$ cat src/rtl/step_debouncer_pkg.sv
// Shared definitions for the front-panel clock control path: step FSM
// encoding and the default timing constants used by the clock wrapper.
package clock_ctrl_pkg;

  typedef enum logic [1:0] {
    ST_IDLE  = 2'd0,
    ST_PULSE = 2'd1,
    ST_GAP   = 2'd2
  } step_state_t;

  localparam logic [31:0] DEFAULT_DEBOUNCE_CYCLES   = 32'd1000000;
  localparam logic [31:0] DEFAULT_STEP_PULSE_CYCLES = 32'd16;

endpackage : clock_ctrl_pkg

$ cat src/rtl/step_debouncer_if.sv
// Button-side and clock-module-side signals of the step debouncer, bundled
// so the top level and its environment share one port list.
interface step_debouncer_if;
  import clock_ctrl_pkg::*;

  // No handshake: raw buttons are free-running asynchronous levels, and every
  // output is a registered level or pulse the consumer samples on each clock.
  logic        i_BTN_TOGGLE;
  logic        i_BTN_STEP;
  logic        i_BTN_HALT;
  logic        o_STEP_TOGGLE;
  logic        o_STEP_CLOCK;
  logic        o_HALT;
  logic        o_MANUAL;
  step_state_t o_DBG_STATE;

  modport slave (
    input  i_BTN_TOGGLE, i_BTN_STEP, i_BTN_HALT,
    output o_STEP_TOGGLE, o_STEP_CLOCK, o_HALT, o_MANUAL, o_DBG_STATE
  );

  modport master (
    output i_BTN_TOGGLE, i_BTN_STEP, i_BTN_HALT,
    input  o_STEP_TOGGLE, o_STEP_CLOCK, o_HALT, o_MANUAL, o_DBG_STATE
  );

endinterface : step_debouncer_if

$ cat src/rtl/step_debouncer_button.sv
// One button channel: 2-flop synchronizer, persistence-count debouncer and a
// rising-edge detector on the debounced level.
module button_debouncer
  import clock_ctrl_pkg::*;
#(
  parameter logic [31:0] DEBOUNCE_CYCLES = DEFAULT_DEBOUNCE_CYCLES
) (
  input  logic i_SYS_CLOCK,
  input  logic i_RESET_n,
  input  logic i_RAW,
  output logic o_LEVEL,
  output logic o_RISE
);

  logic [1:0]  sync_q;
  logic        level_q, level_d;
  logic [31:0] cnt_q, cnt_d;

  always_ff @(posedge i_SYS_CLOCK or negedge i_RESET_n) begin
    if (!i_RESET_n) begin
      sync_q  <= 2'b00;
      level_q <= 1'b0;
      cnt_q   <= 32'd0;
    end else begin
      sync_q  <= {sync_q[0], i_RAW};
      level_q <= level_d;
      cnt_q   <= cnt_d;
    end
  end

  // Any sample matching the current level restarts the count, so only an
  // uninterrupted run of differing samples can flip the level.
  always_comb begin
    level_d = level_q;
    cnt_d   = 32'd0;
    if (sync_q[1] != level_q) begin
      if (cnt_q == DEBOUNCE_CYCLES) begin
        level_d = sync_q[1];
      end else begin
        cnt_d = cnt_q + 32'd1;
      end
    end
  end

  assign o_LEVEL = level_q;
  // Flags the edge at which the level is about to rise, letting the top
  // register its toggle response on that same edge.
  assign o_RISE  = level_d & ~level_q;

endmodule : button_debouncer

$ cat src/rtl/step_debouncer.sv
// Front-panel conditioning for the clock generator: debounced halt level,
// one-cycle toggle pulse with manual-mode flag, and fixed-width step pulses.
module step_debouncer
  import clock_ctrl_pkg::*;
#(
  parameter logic [31:0] DEBOUNCE_CYCLES   = DEFAULT_DEBOUNCE_CYCLES,
  parameter logic [31:0] STEP_PULSE_CYCLES = DEFAULT_STEP_PULSE_CYCLES
) (
  input  logic         i_SYS_CLOCK,
  input  logic         i_RESET_n,
  step_debouncer_if.slave bus
);

  logic tog_level, tog_rise;
  logic step_level, step_rise;
  logic halt_level, halt_rise;
  logic unused_levels;

  button_debouncer #(.DEBOUNCE_CYCLES(DEBOUNCE_CYCLES)) u_toggle (
    .i_SYS_CLOCK (i_SYS_CLOCK),
    .i_RESET_n   (i_RESET_n),
    .i_RAW       (bus.i_BTN_TOGGLE),
    .o_LEVEL     (tog_level),
    .o_RISE      (tog_rise)
  );

  button_debouncer #(.DEBOUNCE_CYCLES(DEBOUNCE_CYCLES)) u_step (
    .i_SYS_CLOCK (i_SYS_CLOCK),
    .i_RESET_n   (i_RESET_n),
    .i_RAW       (bus.i_BTN_STEP),
    .o_LEVEL     (step_level),
    .o_RISE      (step_rise)
  );

  button_debouncer #(.DEBOUNCE_CYCLES(DEBOUNCE_CYCLES)) u_halt (
    .i_SYS_CLOCK (i_SYS_CLOCK),
    .i_RESET_n   (i_RESET_n),
    .i_RAW       (bus.i_BTN_HALT),
    .o_LEVEL     (halt_level),
    .o_RISE      (halt_rise)
  );

  assign unused_levels = tog_level ^ step_level ^ halt_rise;

  step_state_t state_q, state_d;
  logic [31:0] cnt_q, cnt_d;
  logic        step_clk_q, step_clk_d;
  logic        manual_q, manual_d;
  logic        toggle_q;
  logic        step_rise_q;

  always_ff @(posedge i_SYS_CLOCK or negedge i_RESET_n) begin
    if (!i_RESET_n) begin
      state_q     <= ST_IDLE;
      cnt_q       <= 32'd0;
      step_clk_q  <= 1'b0;
      manual_q    <= 1'b0;
      toggle_q    <= 1'b0;
      step_rise_q <= 1'b0;
    end else begin
      state_q     <= state_d;
      cnt_q       <= cnt_d;
      step_clk_q  <= step_clk_d;
      manual_q    <= manual_d;
      toggle_q    <= tog_rise;
      step_rise_q <= step_rise;
    end
  end

  assign manual_d = manual_q ^ tog_rise;

  // PULSE and GAP both run STEP_PULSE_CYCLES long and ignore every input, so
  // a pulse is never cut short and presses during them are simply lost.
  always_comb begin
    state_d = state_q;
    cnt_d   = cnt_q;
    case (state_q)
      ST_IDLE: begin
        if (step_rise_q && manual_q && !halt_level) begin
          state_d = ST_PULSE;
          cnt_d   = STEP_PULSE_CYCLES - 32'd1;
        end
      end
      ST_PULSE: begin
        if (cnt_q == 32'd0) begin
          state_d = ST_GAP;
          cnt_d   = STEP_PULSE_CYCLES - 32'd1;
        end else begin
          cnt_d = cnt_q - 32'd1;
        end
      end
      ST_GAP: begin
        if (cnt_q == 32'd0) begin
          state_d = ST_IDLE;
        end else begin
          cnt_d = cnt_q - 32'd1;
        end
      end
      default: begin
        state_d = ST_IDLE;
        cnt_d   = 32'd0;
      end
    endcase
  end

  always_comb begin
    step_clk_d = (state_d == ST_PULSE);
  end

  assign bus.o_STEP_TOGGLE = toggle_q;
  assign bus.o_STEP_CLOCK  = step_clk_q;
  assign bus.o_HALT        = halt_level;
  assign bus.o_MANUAL      = manual_q;
  assign bus.o_DBG_STATE   = state_q;

endmodule : step_debouncer

$ cat src/flat_wrapper.sv
// flat-port wrapper written by rule: the top's interface ports become plain ports
module step_debouncer_flat import clock_ctrl_pkg::*;
#(
  parameter logic [31:0] DEBOUNCE_CYCLES   = DEFAULT_DEBOUNCE_CYCLES,
  parameter logic [31:0] STEP_PULSE_CYCLES = DEFAULT_STEP_PULSE_CYCLES
)
  (i_SYS_CLOCK, i_RESET_n, bus_i_BTN_TOGGLE, bus_i_BTN_STEP, bus_i_BTN_HALT, bus_o_STEP_TOGGLE, bus_o_STEP_CLOCK, bus_o_HALT, bus_o_MANUAL, bus_o_DBG_STATE);
  step_debouncer_if bus_i ();
  input  logic i_SYS_CLOCK;
  input  logic i_RESET_n;
  input wire logic [$bits(bus_i.i_BTN_TOGGLE)-1:0] bus_i_BTN_TOGGLE;
  input wire logic [$bits(bus_i.i_BTN_STEP)-1:0] bus_i_BTN_STEP;
  input wire logic [$bits(bus_i.i_BTN_HALT)-1:0] bus_i_BTN_HALT;
  output wire logic [$bits(bus_i.o_STEP_TOGGLE)-1:0] bus_o_STEP_TOGGLE;
  output wire logic [$bits(bus_i.o_STEP_CLOCK)-1:0] bus_o_STEP_CLOCK;
  output wire logic [$bits(bus_i.o_HALT)-1:0] bus_o_HALT;
  output wire logic [$bits(bus_i.o_MANUAL)-1:0] bus_o_MANUAL;
  output wire logic [$bits(bus_i.o_DBG_STATE)-1:0] bus_o_DBG_STATE;
  assign bus_i.i_BTN_TOGGLE = bus_i_BTN_TOGGLE;
  assign bus_i.i_BTN_STEP = bus_i_BTN_STEP;
  assign bus_i.i_BTN_HALT = bus_i_BTN_HALT;
  assign bus_o_STEP_TOGGLE = bus_i.o_STEP_TOGGLE;
  assign bus_o_STEP_CLOCK = bus_i.o_STEP_CLOCK;
  assign bus_o_HALT = bus_i.o_HALT;
  assign bus_o_MANUAL = bus_i.o_MANUAL;
  assign bus_o_DBG_STATE = bus_i.o_DBG_STATE;
  step_debouncer #(.DEBOUNCE_CYCLES(DEBOUNCE_CYCLES), .STEP_PULSE_CYCLES(STEP_PULSE_CYCLES)) u_core (.i_SYS_CLOCK(i_SYS_CLOCK), .i_RESET_n(i_RESET_n), .bus(bus_i));
endmodule
$ cat config.mk
export PLATFORM = asap7
export DESIGN_NAME = step_debouncer_flat
export DESIGN_NICKNAME = d
export VERILOG_FILES = /design/src/rtl/step_debouncer_pkg.sv /design/src/rtl/step_debouncer_if.sv /design/src/rtl/step_debouncer_button.sv /design/src/rtl/step_debouncer.sv /design/src/flat_wrapper.sv
export SDC_FILE = /design/constraint.sdc
export NUM_CORES = 1
export LEC_CHECK = 0
export BUFFER_PORTS_ARGS = -buffer_cell BUFx4_ASAP7_75t_R
export CAP_MARGIN = 0
export CORE_MARGIN = 1
export CORE_UTILIZATION = 54
export CORNER = WC
export DETAILED_ROUTE_END_ITERATION = 7
export PLACE_DENSITY = 0.72
export SKIP_LAST_GASP = 1
export SYNTH_ARGS = -nofsm -noshare
export SYNTH_HDL_FRONTEND = slang
export SYNTH_SLANG_ARGS = --single-unit
export TNS_END_PERCENT = 10
$ cat constraint.sdc
# times in ps, capacitances in fF
create_clock -name i_SYS_CLOCK -period 700 [get_ports i_SYS_CLOCK]
set_input_delay 70 -clock i_SYS_CLOCK [delete_from_list [all_inputs] [get_ports i_SYS_CLOCK]]
set_output_delay 70 -clock i_SYS_CLOCK [all_outputs]
set_load 2 [all_outputs]
==> run_summary.xml, run 1 <==
<?xml version="1.0" encoding="UTF-8"?>
<metrics>
  <group name="synth">
    <metric name="netlist_top_cells_area" unit="">DFFASRHQNx1_ASAP7_75t_R 46%, AND3x1_ASAP7_75t_R 6.9%, NAND2x1_ASAP7_75t_R 5.0%</metric>
    <metric name="ys_types" unit="">35</metric>
    <metric name="synth_top_area_cell" unit="">DFFASRHQNx1_ASAP7_75t_R</metric>
    <metric name="synth.avg_cell_area" unit="um^2">0.1454</metric>
    <metric name="seq_area_frac_synth" unit="%">46.16</metric>
    <metric name="yosys_register_bits" unit="">142</metric>
    <metric name="postSynth.topFlopCell" unit="">DFFASRHQNx1_ASAP7_75t_R</metric>
    <metric name="synth.yosys.warnings" unit="">1</metric>
    <metric name="syn-cell-area" unit="um^2">116.6</metric>
    <metric name="asyncSetResetFlopFracSynth" unit="%">100.0</metric>
    <metric name="synth_top_area_share" unit="%">46.16</metric>
    <metric name="synthesis.instances" unit="">802</metric>
  </group>
  <group name="min_path">
    <metric name="hold_start" unit="">bus_i_BTN_STEP</metric>
    <metric name="min_delay_worst_endpoint" unit="">u_core.u_step.sync_q[0]</metric>
    <metric name="min-delay-path-class" unit="">input pin to flop</metric>
    <metric name="timing.hold.worst_path_depth" unit="">3</metric>
  </group>
  <group name="routing">
    <metric name="dr.pass1.iters" unit="">4</metric>
    <metric name="drt-vias-per-instance" unit="">7.634</metric>
    <metric name="route.antenna.remaining_nets" unit="">0</metric>
    <metric name="detailroute.via_count" unit="">8031</metric>
    <metric name="dr.first_iter.drc_count" unit="">271</metric>
    <metric name="remaining_drc_errors" unit="">0</metric>
    <metric name="wl" unit="mm">1.985</metric>
    <metric name="drt-wirelength-per-cell" unit="um">1.887</metric>
  </group>
  <group name="clock_tree">
    <metric name="cts_htree_levels" unit="">4</metric>
    <metric name="clock_path_buffers" unit="">2</metric>
    <metric name="clock-root-buffer" unit="">BUFx4_ASAP7_75t_R</metric>
    <metric name="clkLatencyLatePin" unit="ps">124</metric>
    <metric name="clock-sinks" unit="">142</metric>
    <metric name="post_cts.repair.setup_buffers" unit="">0</metric>
    <metric name="cts.reportedPaths.clkPinSlew" unit="ps">25</metric>
    <metric name="postCtsHoldBufs" unit="">10</metric>
    <metric name="tritoncts" unit="">done</metric>
    <metric name="cts_inserted_buffers" unit="">17</metric>
    <metric name="cts.repair.resized" unit="">0</metric>
  </group>
  <group name="place">
    <metric name="place.detailed.hpwl" unit="mm">1.332</metric>
    <metric name="dpl_cell_area" unit="um^2">123.2</metric>
    <metric name="port_buffers" unit="">10</metric>
    <metric name="place_congestion" unit="">0.5614</metric>
    <metric name="post-place-cells" unit="">1010</metric>
  </group>
  <group name="floorplan">
    <metric name="floorplan.die.height" unit="um">16.70</metric>
    <metric name="row_count" unit="">54</metric>
    <metric name="die_footprint" unit="um^2">278.7</metric>
    <metric name="floorplan.core_area" unit="um^2">213.4</metric>
    <metric name="chipWidth" unit="um">16.70</metric>
    <metric name="boundaryPins" unit="">11</metric>
    <metric name="initial_core_util" unit="%">54.65</metric>
  </group>
  <group name="power_and_ir_drop">
    <metric name="power_density_of_the_placed_cells" unit="mW/mm^2">2365</metric>
    <metric name="leakagePower" unit="nW">1420</metric>
    <metric name="vdd_ir_drop_max" unit="V">0.001182</metric>
  </group>
  <group name="setup_path">
    <metric name="worst-path-max-fanout" unit="">20</metric>
    <metric name="worst_setup_path_start_kind" unit="">flop</metric>
    <metric name="worst_r2r_path_depth" unit="">6</metric>
    <metric name="timing.rr.start" unit="">u_core.cnt_q[4]</metric>
    <metric name="timing_worst_setup_path_type" unit="">flop to flop</metric>
    <metric name="rrSetupSlack" unit="ps">119</metric>
    <metric name="critical_path.endpoint_type" unit="">flop</metric>
    <metric name="reg2reg_to" unit="">u_core.cnt_q[30]</metric>
    <metric name="arrival" unit="ps">672</metric>
    <metric name="worstPathRequired" unit="ps">792</metric>
  </group>
  <group name="sta">
    <metric name="grt_setup_unrepaired" unit="">no</metric>
    <metric name="fin_crit_share" unit="%">82.94</metric>
    <metric name="max_slew_margin" unit="%">27.38</metric>
    <metric name="final-max-slew-violation-count" unit="">0</metric>
    <metric name="hold_violations" unit="">0</metric>
    <metric name="final.setup.tns" unit="ps">0</metric>
    <metric name="fin_crit" unit="ps">580.6</metric>
    <metric name="worst_pin_slew" unit="ps">232.4</metric>
    <metric name="finClkSkew" unit="ps">8.656</metric>
    <metric name="finalSetupViolations" unit="">0</metric>
    <metric name="fmax" unit="MHz">1722</metric>
  </group>
  <group name="global_routing">
    <metric name="first_global_vias" unit="">7075</metric>
    <metric name="grt.total_usage" unit="%">8.682</metric>
    <metric name="grt.overflow.total" unit="">0</metric>
    <metric name="grt_pass1_wl" unit="mm">3.279</metric>
    <metric name="maximum_number_of_pins_on_one_net_before_global_route_repair" unit="">68</metric>
  </group>
  <group name="run">
    <metric name="total_of_max_cap_violations" unit="">0</metric>
  </group>
  <group name="layout">
    <metric name="num_antenna_cells" unit="">0</metric>
    <metric name="layout.cell_area.non_filler" unit="um^2">129.0</metric>
    <metric name="num-nets-final" unit="">936</metric>
    <metric name="area_delta_synth_final" unit="%">10.59</metric>
    <metric name="post_route_cells_drive_above_1_share" unit="%">19.81</metric>
    <metric name="final_core_utilization" unit="%">60.44</metric>
    <metric name="post_layout_nonfiller_instances" unit="">1052</metric>
  </group>
  <group name="run_status">
    <metric name="outcome" unit="">complete, no violations</metric>
  </group>
</metrics>
## synthesized netlist by cell type, types with 17 or more instances
cell,count
AND2x2_ASAP7_75t_R,31
AND3x1_ASAP7_75t_R,92
AND4x1_ASAP7_75t_R,46
AND5x1_ASAP7_75t_R,19
AO21x1_ASAP7_75t_R,17
AOI21x1_ASAP7_75t_R,22
BUFx2_ASAP7_75t_R,49
DFFASRHQNx1_ASAP7_75t_R,142
INVx1_ASAP7_75t_R,56
NAND2x1_ASAP7_75t_R,67
OA211x2_ASAP7_75t_R,25
OA21x2_ASAP7_75t_R,17
OAI21x1_ASAP7_75t_R,27
OR2x2_ASAP7_75t_R,24
OR3x1_ASAP7_75t_R,54
OR4x1_ASAP7_75t_R,29
OR5x1_ASAP7_75t_R,17
## cells by family (layout without fill, tap and decap cells)
logic type / count (synthesis) / count (layout) / share of synthesized area, %
XOR/XNOR: 18 / 18 / 2.476
buffers and inverters: 112 / 113 / 5.814
flip-flops: 142 / 142 / 46.16
AND/OR/NAND/NOR: 410 / 410 / 33.47
other: 1 / 142 / 0.03751
AO/OA/AOI/OAI: 119 / 119 / 12.04
## registers in the layout, indices dropped and copies added (netlist names)
name / flops
u_core.u_toggle.cnt_q: 32
u_core.u_halt.sync_q: 2
u_core.cnt_q: 32
u_core.bus.o_DBG_STATE: 2
u_core.u_step.sync_q: 2
u_core.u_toggle.o_LEVEL: 1
u_core.u_step.o_LEVEL: 1
u_core.u_step.cnt_q: 32
u_core.u_halt.o_LEVEL: 1
u_core.u_halt.cnt_q: 32
u_core.bus.o_STEP_TOGGLE: 1
u_core.u_toggle.sync_q: 2
u_core.step_rise_q: 1
u_core.bus.o_MANUAL: 1
## how the worst max path moves through the flow
stage / start / end / slack [ps] / cells after the start
after global routing: u_core.cnt_q[4] / u_core.cnt_q[30] / 99 / 6
final: u_core.cnt_q[4] / u_core.cnt_q[30] / 119 / 6
after CTS: u_core.cnt_q[4] / u_core.cnt_q[30] / 126 / 6
after global placement: u_core.cnt_q[5] / u_core.cnt_q[30] / 143 / 6
after detailed placement: u_core.cnt_q[4] / u_core.cnt_q[30] / 132 / 6
after floorplan: u_core.u_step.cnt_q[0] / u_core.u_step.cnt_q[27] / 189 / 7
## cell usage in the layout (no fill, tap or decap), types with 10 or more instances in the layout
| master | Yosys | layout |
|---|---|---|
| AND4x1_ASAP7_75t_R | 46 | 46 |
| OR3x1_ASAP7_75t_R | 54 | 54 |
| INVx1_ASAP7_75t_R | 56 | 56 |
| DFFASRHQNx1_ASAP7_75t_R | 142 | 142 |
| OA211x2_ASAP7_75t_R | 25 | 25 |
| AOI21x1_ASAP7_75t_R | 22 | 22 |
| OR5x1_ASAP7_75t_R | 17 | 17 |
| AND5x1_ASAP7_75t_R | 19 | 19 |
| BUFx10_ASAP7_75t_R | 0 | 19 |
| XOR2x2_ASAP7_75t_R | 12 | 12 |
| OAI21x1_ASAP7_75t_R | 27 | 27 |
| BUFx4_ASAP7_75t_R | 0 | 10 |
| NAND2x1_ASAP7_75t_R | 67 | 67 |
| AND3x1_ASAP7_75t_R | 92 | 92 |
| OR4x1_ASAP7_75t_R | 29 | 29 |
| BUFx2_ASAP7_75t_R | 49 | 14 |
| OA21x2_ASAP7_75t_R | 17 | 17 |
| AO21x1_ASAP7_75t_R | 17 | 17 |
| AND2x2_ASAP7_75t_R | 31 | 31 |
| OR2x2_ASAP7_75t_R | 24 | 24 |
| TIEHIx1_ASAP7_75t_R | 1 | 142 |
| NOR2x1_ASAP7_75t_R | 12 | 12 |
## where the power goes
part	switching, mW	internal, mW
Clock	0.0776	0.101
Sequential	0.00187	0.106
Combinational	0.0117	0.00496
Total	0.0912	0.212
## worst max-delay path, cell delays in order (launching register included)
cell and delay, ps:
DFFASRHQNx1_ASAP7_75t_R 113, AND4x1_ASAP7_75t_R 66, NAND3x1_ASAP7_75t_R 66, OR4x1_ASAP7_75t_R 129, BUFx2_ASAP7_75t_R 92, AND3x1_ASAP7_75t_R 46, OA21x2_ASAP7_75t_R 31
## layout make-up
| type | instances | area, um^2 |
|---|---|---|
| repair buffers | 24 | 2.231 |
| fillers | 1138 | 84.40 |
| clock buffers | 22 | 4.126 |
| flip-flops and latches | 142 | 53.83 |
| well taps | 108 | 3.149 |
| clock inverters | 10 | 0.9477 |
| multi-input cells | 547 | 55.96 |
| inverters | 57 | 2.508 |
| tie cells | 142 | 6.211 |
## layer usage
layer  wire length [um]  global-route usage [%]
M5                   25                   1.837
M3                  982                   16.93
M4                  160                   1.815
M6                    0                       0
M7                    0                       0
M2                  817                   22.11
## metrics by stage
step | setup WS (ps) | hold WS, ps | total power [mW]
finish | 119.4 | 9.619 | 0.3050
global route | 98.60 | 2.235 | 0.3150
CTS | 125.7 | 3.639 | 0.3073
detailed placement | 132.1 | 68.58 | 0.1279
global placement | 142.6 | 67.43 | 0.1279
floorplan | 189.2 | 41.75 | 0.1231
(Power assumes the default switching activity.)
==> inputs of run 2 (changes only) <==
--- a/config.mk
+++ b/config.mk
@@ -11,7 +11,7 @@
 export CORE_UTILIZATION = 54
 export CORNER = WC
 export DETAILED_ROUTE_END_ITERATION = 7
-export PLACE_DENSITY = 0.72
+export PLACE_DENSITY = 0.75
 export SKIP_LAST_GASP = 1
 export SYNTH_ARGS = -nofsm -noshare
 export SYNTH_HDL_FRONTEND = slang
==> constraint.sdc (replaced) <==
# times in ps, capacitances in fF
create_clock -name i_SYS_CLOCK -period 470 [get_ports i_SYS_CLOCK]
set_input_delay 47 -clock i_SYS_CLOCK [delete_from_list [all_inputs] [get_ports i_SYS_CLOCK]]
set_output_delay 47 -clock i_SYS_CLOCK [all_outputs]
set_load 2 [all_outputs]
==> run 2 against run 1 <==
  * Largest power group unchanged
  * Via count is 6.3% higher
  * Non-clock buffer count is 127 higher
  * Maximum frequency is 23% higher
  * Final cell count is 12% higher
  * Sequential cell count stayed put
  * Power is 50% higher
  * Largest cell class unchanged
  * Highest routed layer unchanged
  * The flow now finishes with violations (setup timing)
==> run_summary.xml, run 2 (same netlist as run 1, synthesis figures left out) <==
<?xml version="1.0" encoding="UTF-8"?>
<metrics>
  <group name="run_status">
    <metric name="outcome" unit="">finished, violations left</metric>
    <metric name="violated_checks" unit="">setup timing</metric>
  </group>
  <group name="clock_tree">
    <metric name="clock-root-buffer" unit="">BUFx4_ASAP7_75t_R</metric>
    <metric name="cts.reportedPaths.clkPinSlew" unit="ps">24</metric>
    <metric name="cts_htree_levels" unit="">4</metric>
    <metric name="cts_inserted_buffers" unit="">17</metric>
    <metric name="tritoncts" unit="">done</metric>
    <metric name="clkLatencyLatePin" unit="ps">125</metric>
    <metric name="clock_path_buffers" unit="">2</metric>
    <metric name="clock-sinks" unit="">142</metric>
  </group>
  <group name="run">
    <metric name="total_of_max_cap_violations" unit="">0</metric>
  </group>
  <group name="sta">
    <metric name="fin_crit" unit="ps">473.5</metric>
    <metric name="whs" unit="ps">13.47</metric>
    <metric name="finalSetupViolations" unit="">3</metric>
    <metric name="fin_crit_share" unit="%">100.7</metric>
    <metric name="max_slew_margin" unit="%">45.33</metric>
    <metric name="finClkSkew" unit="ps">8.384</metric>
    <metric name="finalWorstSetupSlack" unit="ps">-3.462</metric>
    <metric name="grt_setup_unrepaired" unit="">yes</metric>
    <metric name="fmax" unit="MHz">2112</metric>
    <metric name="hold_violations" unit="">0</metric>
    <metric name="final.setup.tns" unit="ps">-5.155</metric>
    <metric name="worst_pin_slew" unit="ps">174.9</metric>
    <metric name="final-max-slew-violation-count" unit="">0</metric>
  </group>
  <group name="global_routing">
    <metric name="grt.total_usage" unit="%">9.596</metric>
    <metric name="grt_pass1_wl" unit="mm">3.588</metric>
    <metric name="first_global_vias" unit="">7673</metric>
    <metric name="grt.overflow.total" unit="">0</metric>
    <metric name="maximum_number_of_pins_on_one_net_before_global_route_repair" unit="">62</metric>
  </group>
  <group name="setup_path">
    <metric name="critical_path.slowest_cell" unit="">DFFASRHQNx1_ASAP7_75t_R</metric>
    <metric name="worst-path-max-fanout" unit="">12</metric>
    <metric name="worst_setup_path_start_kind" unit="">flop</metric>
    <metric name="cp_cell_sequence" unit="">OR5x1, OR3x2, BUFx3, OR3x1, NAND2x1, OA211x2</metric>
    <metric name="worstPathRequired" unit="ps">560</metric>
    <metric name="critical_path.endpoint_type" unit="">flop</metric>
    <metric name="arrival" unit="ps">564</metric>
    <metric name="cpPeakStageDelay" unit="ps">98</metric>
    <metric name="timing_worst_setup_path_type" unit="">flop to flop</metric>
  </group>
  <group name="layout">
    <metric name="layout.cells.most_common_list" unit="">142 x DFFASRHQNx1_ASAP7_75t_R, 142 x TIEHIx1_ASAP7_75t_R, 136 x BUFx2_ASAP7_75t_R</metric>
    <metric name="area_delta_synth_final" unit="%">18.85</metric>
    <metric name="num_antenna_cells" unit="">0</metric>
    <metric name="final_core_utilization" unit="%">64.96</metric>
    <metric name="ff_latch_area" unit="um^2">53.83</metric>
    <metric name="num-nets-final" unit="">1063</metric>
    <metric name="layout.cell_area.non_filler" unit="um^2">138.6</metric>
    <metric name="fillers" unit="">1148</metric>
    <metric name="post_route_cells_drive_above_1_share" unit="%">29.53</metric>
    <metric name="post_layout_nonfiller_instances" unit="">1178</metric>
    <metric name="multi_input_comb_area" unit="um^2">56.12</metric>
  </group>
  <group name="power_and_ir_drop">
    <metric name="internal_portion_of_total_power" unit="uW">322.7</metric>
    <metric name="vdd_ir_drop_max" unit="V">0.002321</metric>
    <metric name="power_density_of_the_placed_cells" unit="mW/mm^2">3297</metric>
    <metric name="leakagePower" unit="nW">1621</metric>
    <metric name="report.power.total" unit="uW">457.0</metric>
    <metric name="fraction_of_power_consumed_by_the_clock_network" unit="%">58.2</metric>
    <metric name="power_frac_comb" unit="%">6.8</metric>
    <metric name="switching_power" unit="uW">132.7</metric>
    <metric name="sequentialPowerShare" unit="%">35.0</metric>
    <metric name="swShare" unit="%">29.05</metric>
  </group>
  <group name="floorplan">
    <metric name="boundaryPins" unit="">11</metric>
    <metric name="row_count" unit="">54</metric>
    <metric name="floorplan.die.height" unit="um">16.70</metric>
    <metric name="initial_core_util" unit="%">54.65</metric>
    <metric name="chipWidth" unit="um">16.70</metric>
    <metric name="die_footprint" unit="um^2">278.7</metric>
    <metric name="floorplan.core_area" unit="um^2">213.4</metric>
  </group>
  <group name="place">
    <metric name="place.detailed.hpwl" unit="mm">1.529</metric>
    <metric name="pre_cts_ws" unit="ps">-10.82</metric>
    <metric name="post-place-cells" unit="">1132</metric>
    <metric name="port_buffers" unit="">10</metric>
    <metric name="place_congestion" unit="">0.5834</metric>
    <metric name="dpl_cell_area" unit="um^2">132.4</metric>
  </group>
  <group name="routing">
    <metric name="dr.first_iter.drc_count" unit="">182</metric>
    <metric name="route.antenna.remaining_nets" unit="">0</metric>
    <metric name="detailroute.via_count" unit="">8533</metric>
    <metric name="drt-vias-per-instance" unit="">7.244</metric>
    <metric name="dr.pass1.iters" unit="">6</metric>
    <metric name="drt-wirelength-per-cell" unit="um">1.840</metric>
    <metric name="wl" unit="mm">2.167</metric>
    <metric name="remaining_drc_errors" unit="">0</metric>
  </group>
  <group name="min_path">
    <metric name="min-delay-path-class" unit="">input pin to flop</metric>
  </group>
</metrics>
run 2: power by group through the flow:
stage                     registers (mW)  logic, mW  clock network, mW
after floorplan                    0.165     0.0176                  0
after global placement             0.164     0.0287                  0
after detailed placement           0.164     0.0288                  0
after CTS                          0.160     0.0306              0.268
after global routing               0.160     0.0331              0.278
final                              0.160     0.0309              0.266
run 2: final timing paths:
| path | startpoint | to | slack [ps] | cells past startpoint |
|---|---|---|---|---|
| min | bus_i_BTN_HALT | u_core.u_halt.sync_q[0] | 13 | 4 |
| max reg2reg | u_core.u_halt.cnt_q[1] | u_core.u_halt.cnt_q[11] | -3 | 6 |
| max in group asynchronous | i_RESET_n | u_core.u_step.cnt_q[10] | 368 | 5 |
| max | u_core.u_halt.cnt_q[1] | u_core.u_halt.cnt_q[11] | -3 | 6 |
| min reg2reg | u_core.u_halt.sync_q[0] | u_core.u_halt.sync_q[1] | 64 | 1 |
| min in group asynchronous | i_RESET_n | u_core.u_halt.cnt_q[27] | 20 | 5 |
run 2: area by class of cell:
cell class                 instances  area share, %
multi-input combinational        547          40.49
clock inverter                     7         0.4523
inverter                          57          1.809
tie                              142          4.481
sequential                       142          38.84
clock buffer                      24          3.156
tap                              108          2.272
timing repair buffer             151          8.500
run 2: repair_timing:
action	4_1_cts	5_1_grt
setup buffers	0	2
endpoints found under the hold margin	64	1
endpoints found under the setup margin	6	31
pin swaps	0	3
hold buffers	12	1
run 2: per-layer routing:
layer,global-route usage [%],routed length (um),vias up
M4,2.122,200,30
M5,1.548,20,0
M2,23.74,821,4760
M3,19.55,1124,490
M6,0.02242,0,0
M1,-,-,3253
M7,0.04058,0,-
run 2: critical path: cells and delay by family, from the launching register on:
family | cells | cell delay, ps
AOI/OAI and AO/OA | 1 | 41
buffers and inverters | 1 | 54
DFF | 1 | 98
and+or+nand+nor | 4 | 241
==> inputs of run 3 (changes only) <==
--- a/config.mk
+++ b/config.mk
@@ -12,6 +12,7 @@
 export CORNER = WC
 export DETAILED_ROUTE_END_ITERATION = 7
 export PLACE_DENSITY = 0.75
+export REMOVE_ABC_BUFFERS = 1
 export SKIP_LAST_GASP = 1
 export SYNTH_ARGS = -nofsm -noshare
 export SYNTH_HDL_FRONTEND = slang
==> run 3 against run 2 <==
  * The flow now finishes without violations
  * Worst setup slack improved by 4.2 ps
  * Routed wire length fell by 3.3%
  * Register-to-register slack improved by 4 ps
  * Maximum frequency rose by 0.90%
  * Die area did not move
  * Via count fell by 0.49%
  * Power fell by 1.8%
  * Largest cell class unchanged
  * Largest power group unchanged
==> run_summary.xml, run 3 (same netlist as run 1, synthesis figures left out) <==
<?xml version="1.0" encoding="UTF-8"?>
<metrics>
  <group name="setup_path">
    <metric name="cpPeakStageDelay" unit="ps">91</metric>
    <metric name="worst_setup_path_start_kind" unit="">flop</metric>
    <metric name="timing.critical_path.max_delay_family" unit="">simple AND/OR/NAND/NOR gates</metric>
    <metric name="critical_path_buf_inv_count" unit="">1</metric>
    <metric name="arrival" unit="ps">561</metric>
    <metric name="cp_cell_sequence" unit="">AND4x1, BUFx2, AND5x1, AND4x1, AO21x1, AND3x1</metric>
    <metric name="critical_path.slowest_cell" unit="">DFFASRHQNx1_ASAP7_75t_R</metric>
    <metric name="timing_worst_setup_path_type" unit="">flop to flop</metric>
    <metric name="worstPathRequired" unit="ps">561</metric>
    <metric name="worst-path-max-fanout" unit="">7</metric>
    <metric name="critical_path.endpoint_type" unit="">flop</metric>
    <metric name="critPathMostFrequentCell" unit="">AND4x1_ASAP7_75t_R</metric>
  </group>
  <group name="sta">
    <metric name="fin_crit" unit="ps">469.2</metric>
    <metric name="finalSetupViolations" unit="">0</metric>
    <metric name="max_slew_margin" unit="%">53.84</metric>
    <metric name="hold_violations" unit="">0</metric>
    <metric name="finClkSkew" unit="ps">9.813</metric>
    <metric name="final-max-slew-violation-count" unit="">0</metric>
    <metric name="fin_crit_share" unit="%">99.84</metric>
    <metric name="grt_setup_unrepaired" unit="">yes</metric>
    <metric name="fmax" unit="MHz">2131</metric>
    <metric name="worst_pin_slew" unit="ps">147.7</metric>
    <metric name="whs" unit="ps">2.534</metric>
  </group>
  <group name="place">
    <metric name="place.detailed.hpwl" unit="mm">1.510</metric>
    <metric name="place_congestion" unit="">0.5783</metric>
    <metric name="port_buffers" unit="">10</metric>
    <metric name="dpl_cell_area" unit="um^2">131.9</metric>
    <metric name="post-place-cells" unit="">1125</metric>
  </group>
  <group name="routing">
    <metric name="drt-wirelength-per-cell" unit="um">1.792</metric>
    <metric name="remaining_drc_errors" unit="">0</metric>
    <metric name="detailroute.via_count" unit="">8491</metric>
    <metric name="drt-vias-per-instance" unit="">7.263</metric>
    <metric name="dr.pass1.iters" unit="">4</metric>
    <metric name="dr.first_iter.drc_count" unit="">181</metric>
    <metric name="wl" unit="mm">2.095</metric>
    <metric name="route.antenna.remaining_nets" unit="">0</metric>
  </group>
  <group name="floorplan">
    <metric name="initial_core_util" unit="%">54.65</metric>
    <metric name="floorplan.core_area" unit="um^2">213.4</metric>
    <metric name="die_footprint" unit="um^2">278.7</metric>
    <metric name="row_count" unit="">54</metric>
    <metric name="boundaryPins" unit="">11</metric>
    <metric name="chipWidth" unit="um">16.70</metric>
    <metric name="floorplan.die.height" unit="um">16.70</metric>
  </group>
  <group name="layout">
    <metric name="num-nets-final" unit="">1053</metric>
    <metric name="post_route_cells_drive_above_1_share" unit="%">29.12</metric>
    <metric name="layout.cell_area.non_filler" unit="um^2">137.8</metric>
    <metric name="layout.cells.most_common_list" unit="">142 x DFFASRHQNx1_ASAP7_75t_R, 142 x TIEHIx1_ASAP7_75t_R, 123 x BUFx2_ASAP7_75t_R</metric>
    <metric name="num_antenna_cells" unit="">0</metric>
    <metric name="post_layout_nonfiller_instances" unit="">1169</metric>
    <metric name="area_delta_synth_final" unit="%">18.19</metric>
  </group>
  <group name="global_routing">
    <metric name="grt.total_usage" unit="%">9.303</metric>
    <metric name="first_global_vias" unit="">7613</metric>
    <metric name="grt.overflow.total" unit="">0</metric>
    <metric name="maximum_number_of_pins_on_one_net_before_global_route_repair" unit="">60</metric>
    <metric name="grt_pass1_wl" unit="mm">3.515</metric>
  </group>
  <group name="clock_tree">
    <metric name="clkLatencyLatePin" unit="ps">126</metric>
    <metric name="tritoncts" unit="">done</metric>
    <metric name="cts.reportedPaths.clkPinSlew" unit="ps">24</metric>
    <metric name="clock-sinks" unit="">142</metric>
    <metric name="cts_htree_levels" unit="">4</metric>
    <metric name="clock_path_buffers" unit="">2</metric>
    <metric name="cts_inserted_buffers" unit="">17</metric>
    <metric name="clock-root-buffer" unit="">BUFx4_ASAP7_75t_R</metric>
  </group>
  <group name="run">
    <metric name="total_of_max_cap_violations" unit="">0</metric>
  </group>
  <group name="power_and_ir_drop">
    <metric name="power_density_of_the_placed_cells" unit="mW/mm^2">3255</metric>
    <metric name="report.power.total" unit="uW">448.6</metric>
    <metric name="vdd_ir_drop_max" unit="V">0.002013</metric>
    <metric name="leakagePower" unit="nW">1613</metric>
  </group>
  <group name="run_status">
    <metric name="outcome" unit="">complete, no violations</metric>
  </group>
  <group name="min_path">
    <metric name="min-delay-path-class" unit="">input pin to async pin</metric>
  </group>
</metrics>
-- run 3: worst paths after layout --
path | start | endpoint | slack [ps] | depth (start not counted)
min reg2reg | u_core.u_step.sync_q[0] | u_core.u_step.sync_q[1] | 68 | 1
max reg2reg | u_core.cnt_q[2] | u_core.cnt_q[23] | 0.8 | 6
max | u_core.cnt_q[2] | u_core.cnt_q[23] | 0.8 | 6
min | i_RESET_n | u_core.u_halt.cnt_q[6] | 3 | 4
min in group i_SYS_CLOCK | bus_i_BTN_STEP | u_core.u_step.sync_q[0] | 11 | 4
max in group asynchronous | i_RESET_n | u_core.cnt_q[17] | 404 | 4
-- run 3: metal layers --
metal | GRT usage, % | vias to the layer above | wire [um] | part of all wire (%)
M1 | - | 3235 | - | -
M2 | 22.75 | 4771 | 812 | 39
M3 | 19.07 | 452 | 1076 | 51
M4 | 2.010 | 33 | 180 | 8.6
M5 | 1.707 | 0 | 25 | 1.2
M6 | 0 | 0 | 0 | 0
M7 | 0 | - | 0 | 0
-- run 3: timing repair --
item	in CTS	in global routing
pin swaps	2	3
hold endpoints to repair	55	0
setup buffers	0	0
hold buffers	12	0
setup endpoints to repair	3	27
-- run 3: cell type report --
cell class | count | area, um^2
Multi-Input combinational cell | 547 | 56.03
Sequential cell | 142 | 53.83
Clock buffer | 21 | 3.864
Fill cell | 1128 | 75.54
Tap cell | 108 | 3.149
Timing Repair Buffer | 141 | 11.20
Inverter | 57 | 2.508
Tie cell | 142 | 6.211
Clock inverter | 11 | 1.035
-- run 3: report_power, final --
group | leakage [nW] | internal, mW | switching, mW
combinational | 1260 | 0.00939 | 0.0198
sequential | 261 | 0.159 | 0.00125
clock | 95.4 | 0.142 | 0.116
-- run 3: worst min-delay path: cells and delay by family --
kind | cells | cell delay, ps
buf+inv | 4 | 124
-- run 3: metrics by stage --
stage / setup WS, ps / utilization [%] / setup TNS, ps
final: 0.7516 / 64.60 / 0
after global routing: -7.222 / 64.60 / -34.67
after global placement: 10.34 / 61.80 / 0
after floorplan: -102.2 / - / -2607
after CTS: -2.118 / 64.56 / -3.859
after detailed placement: 4.152 / 61.80 / 0
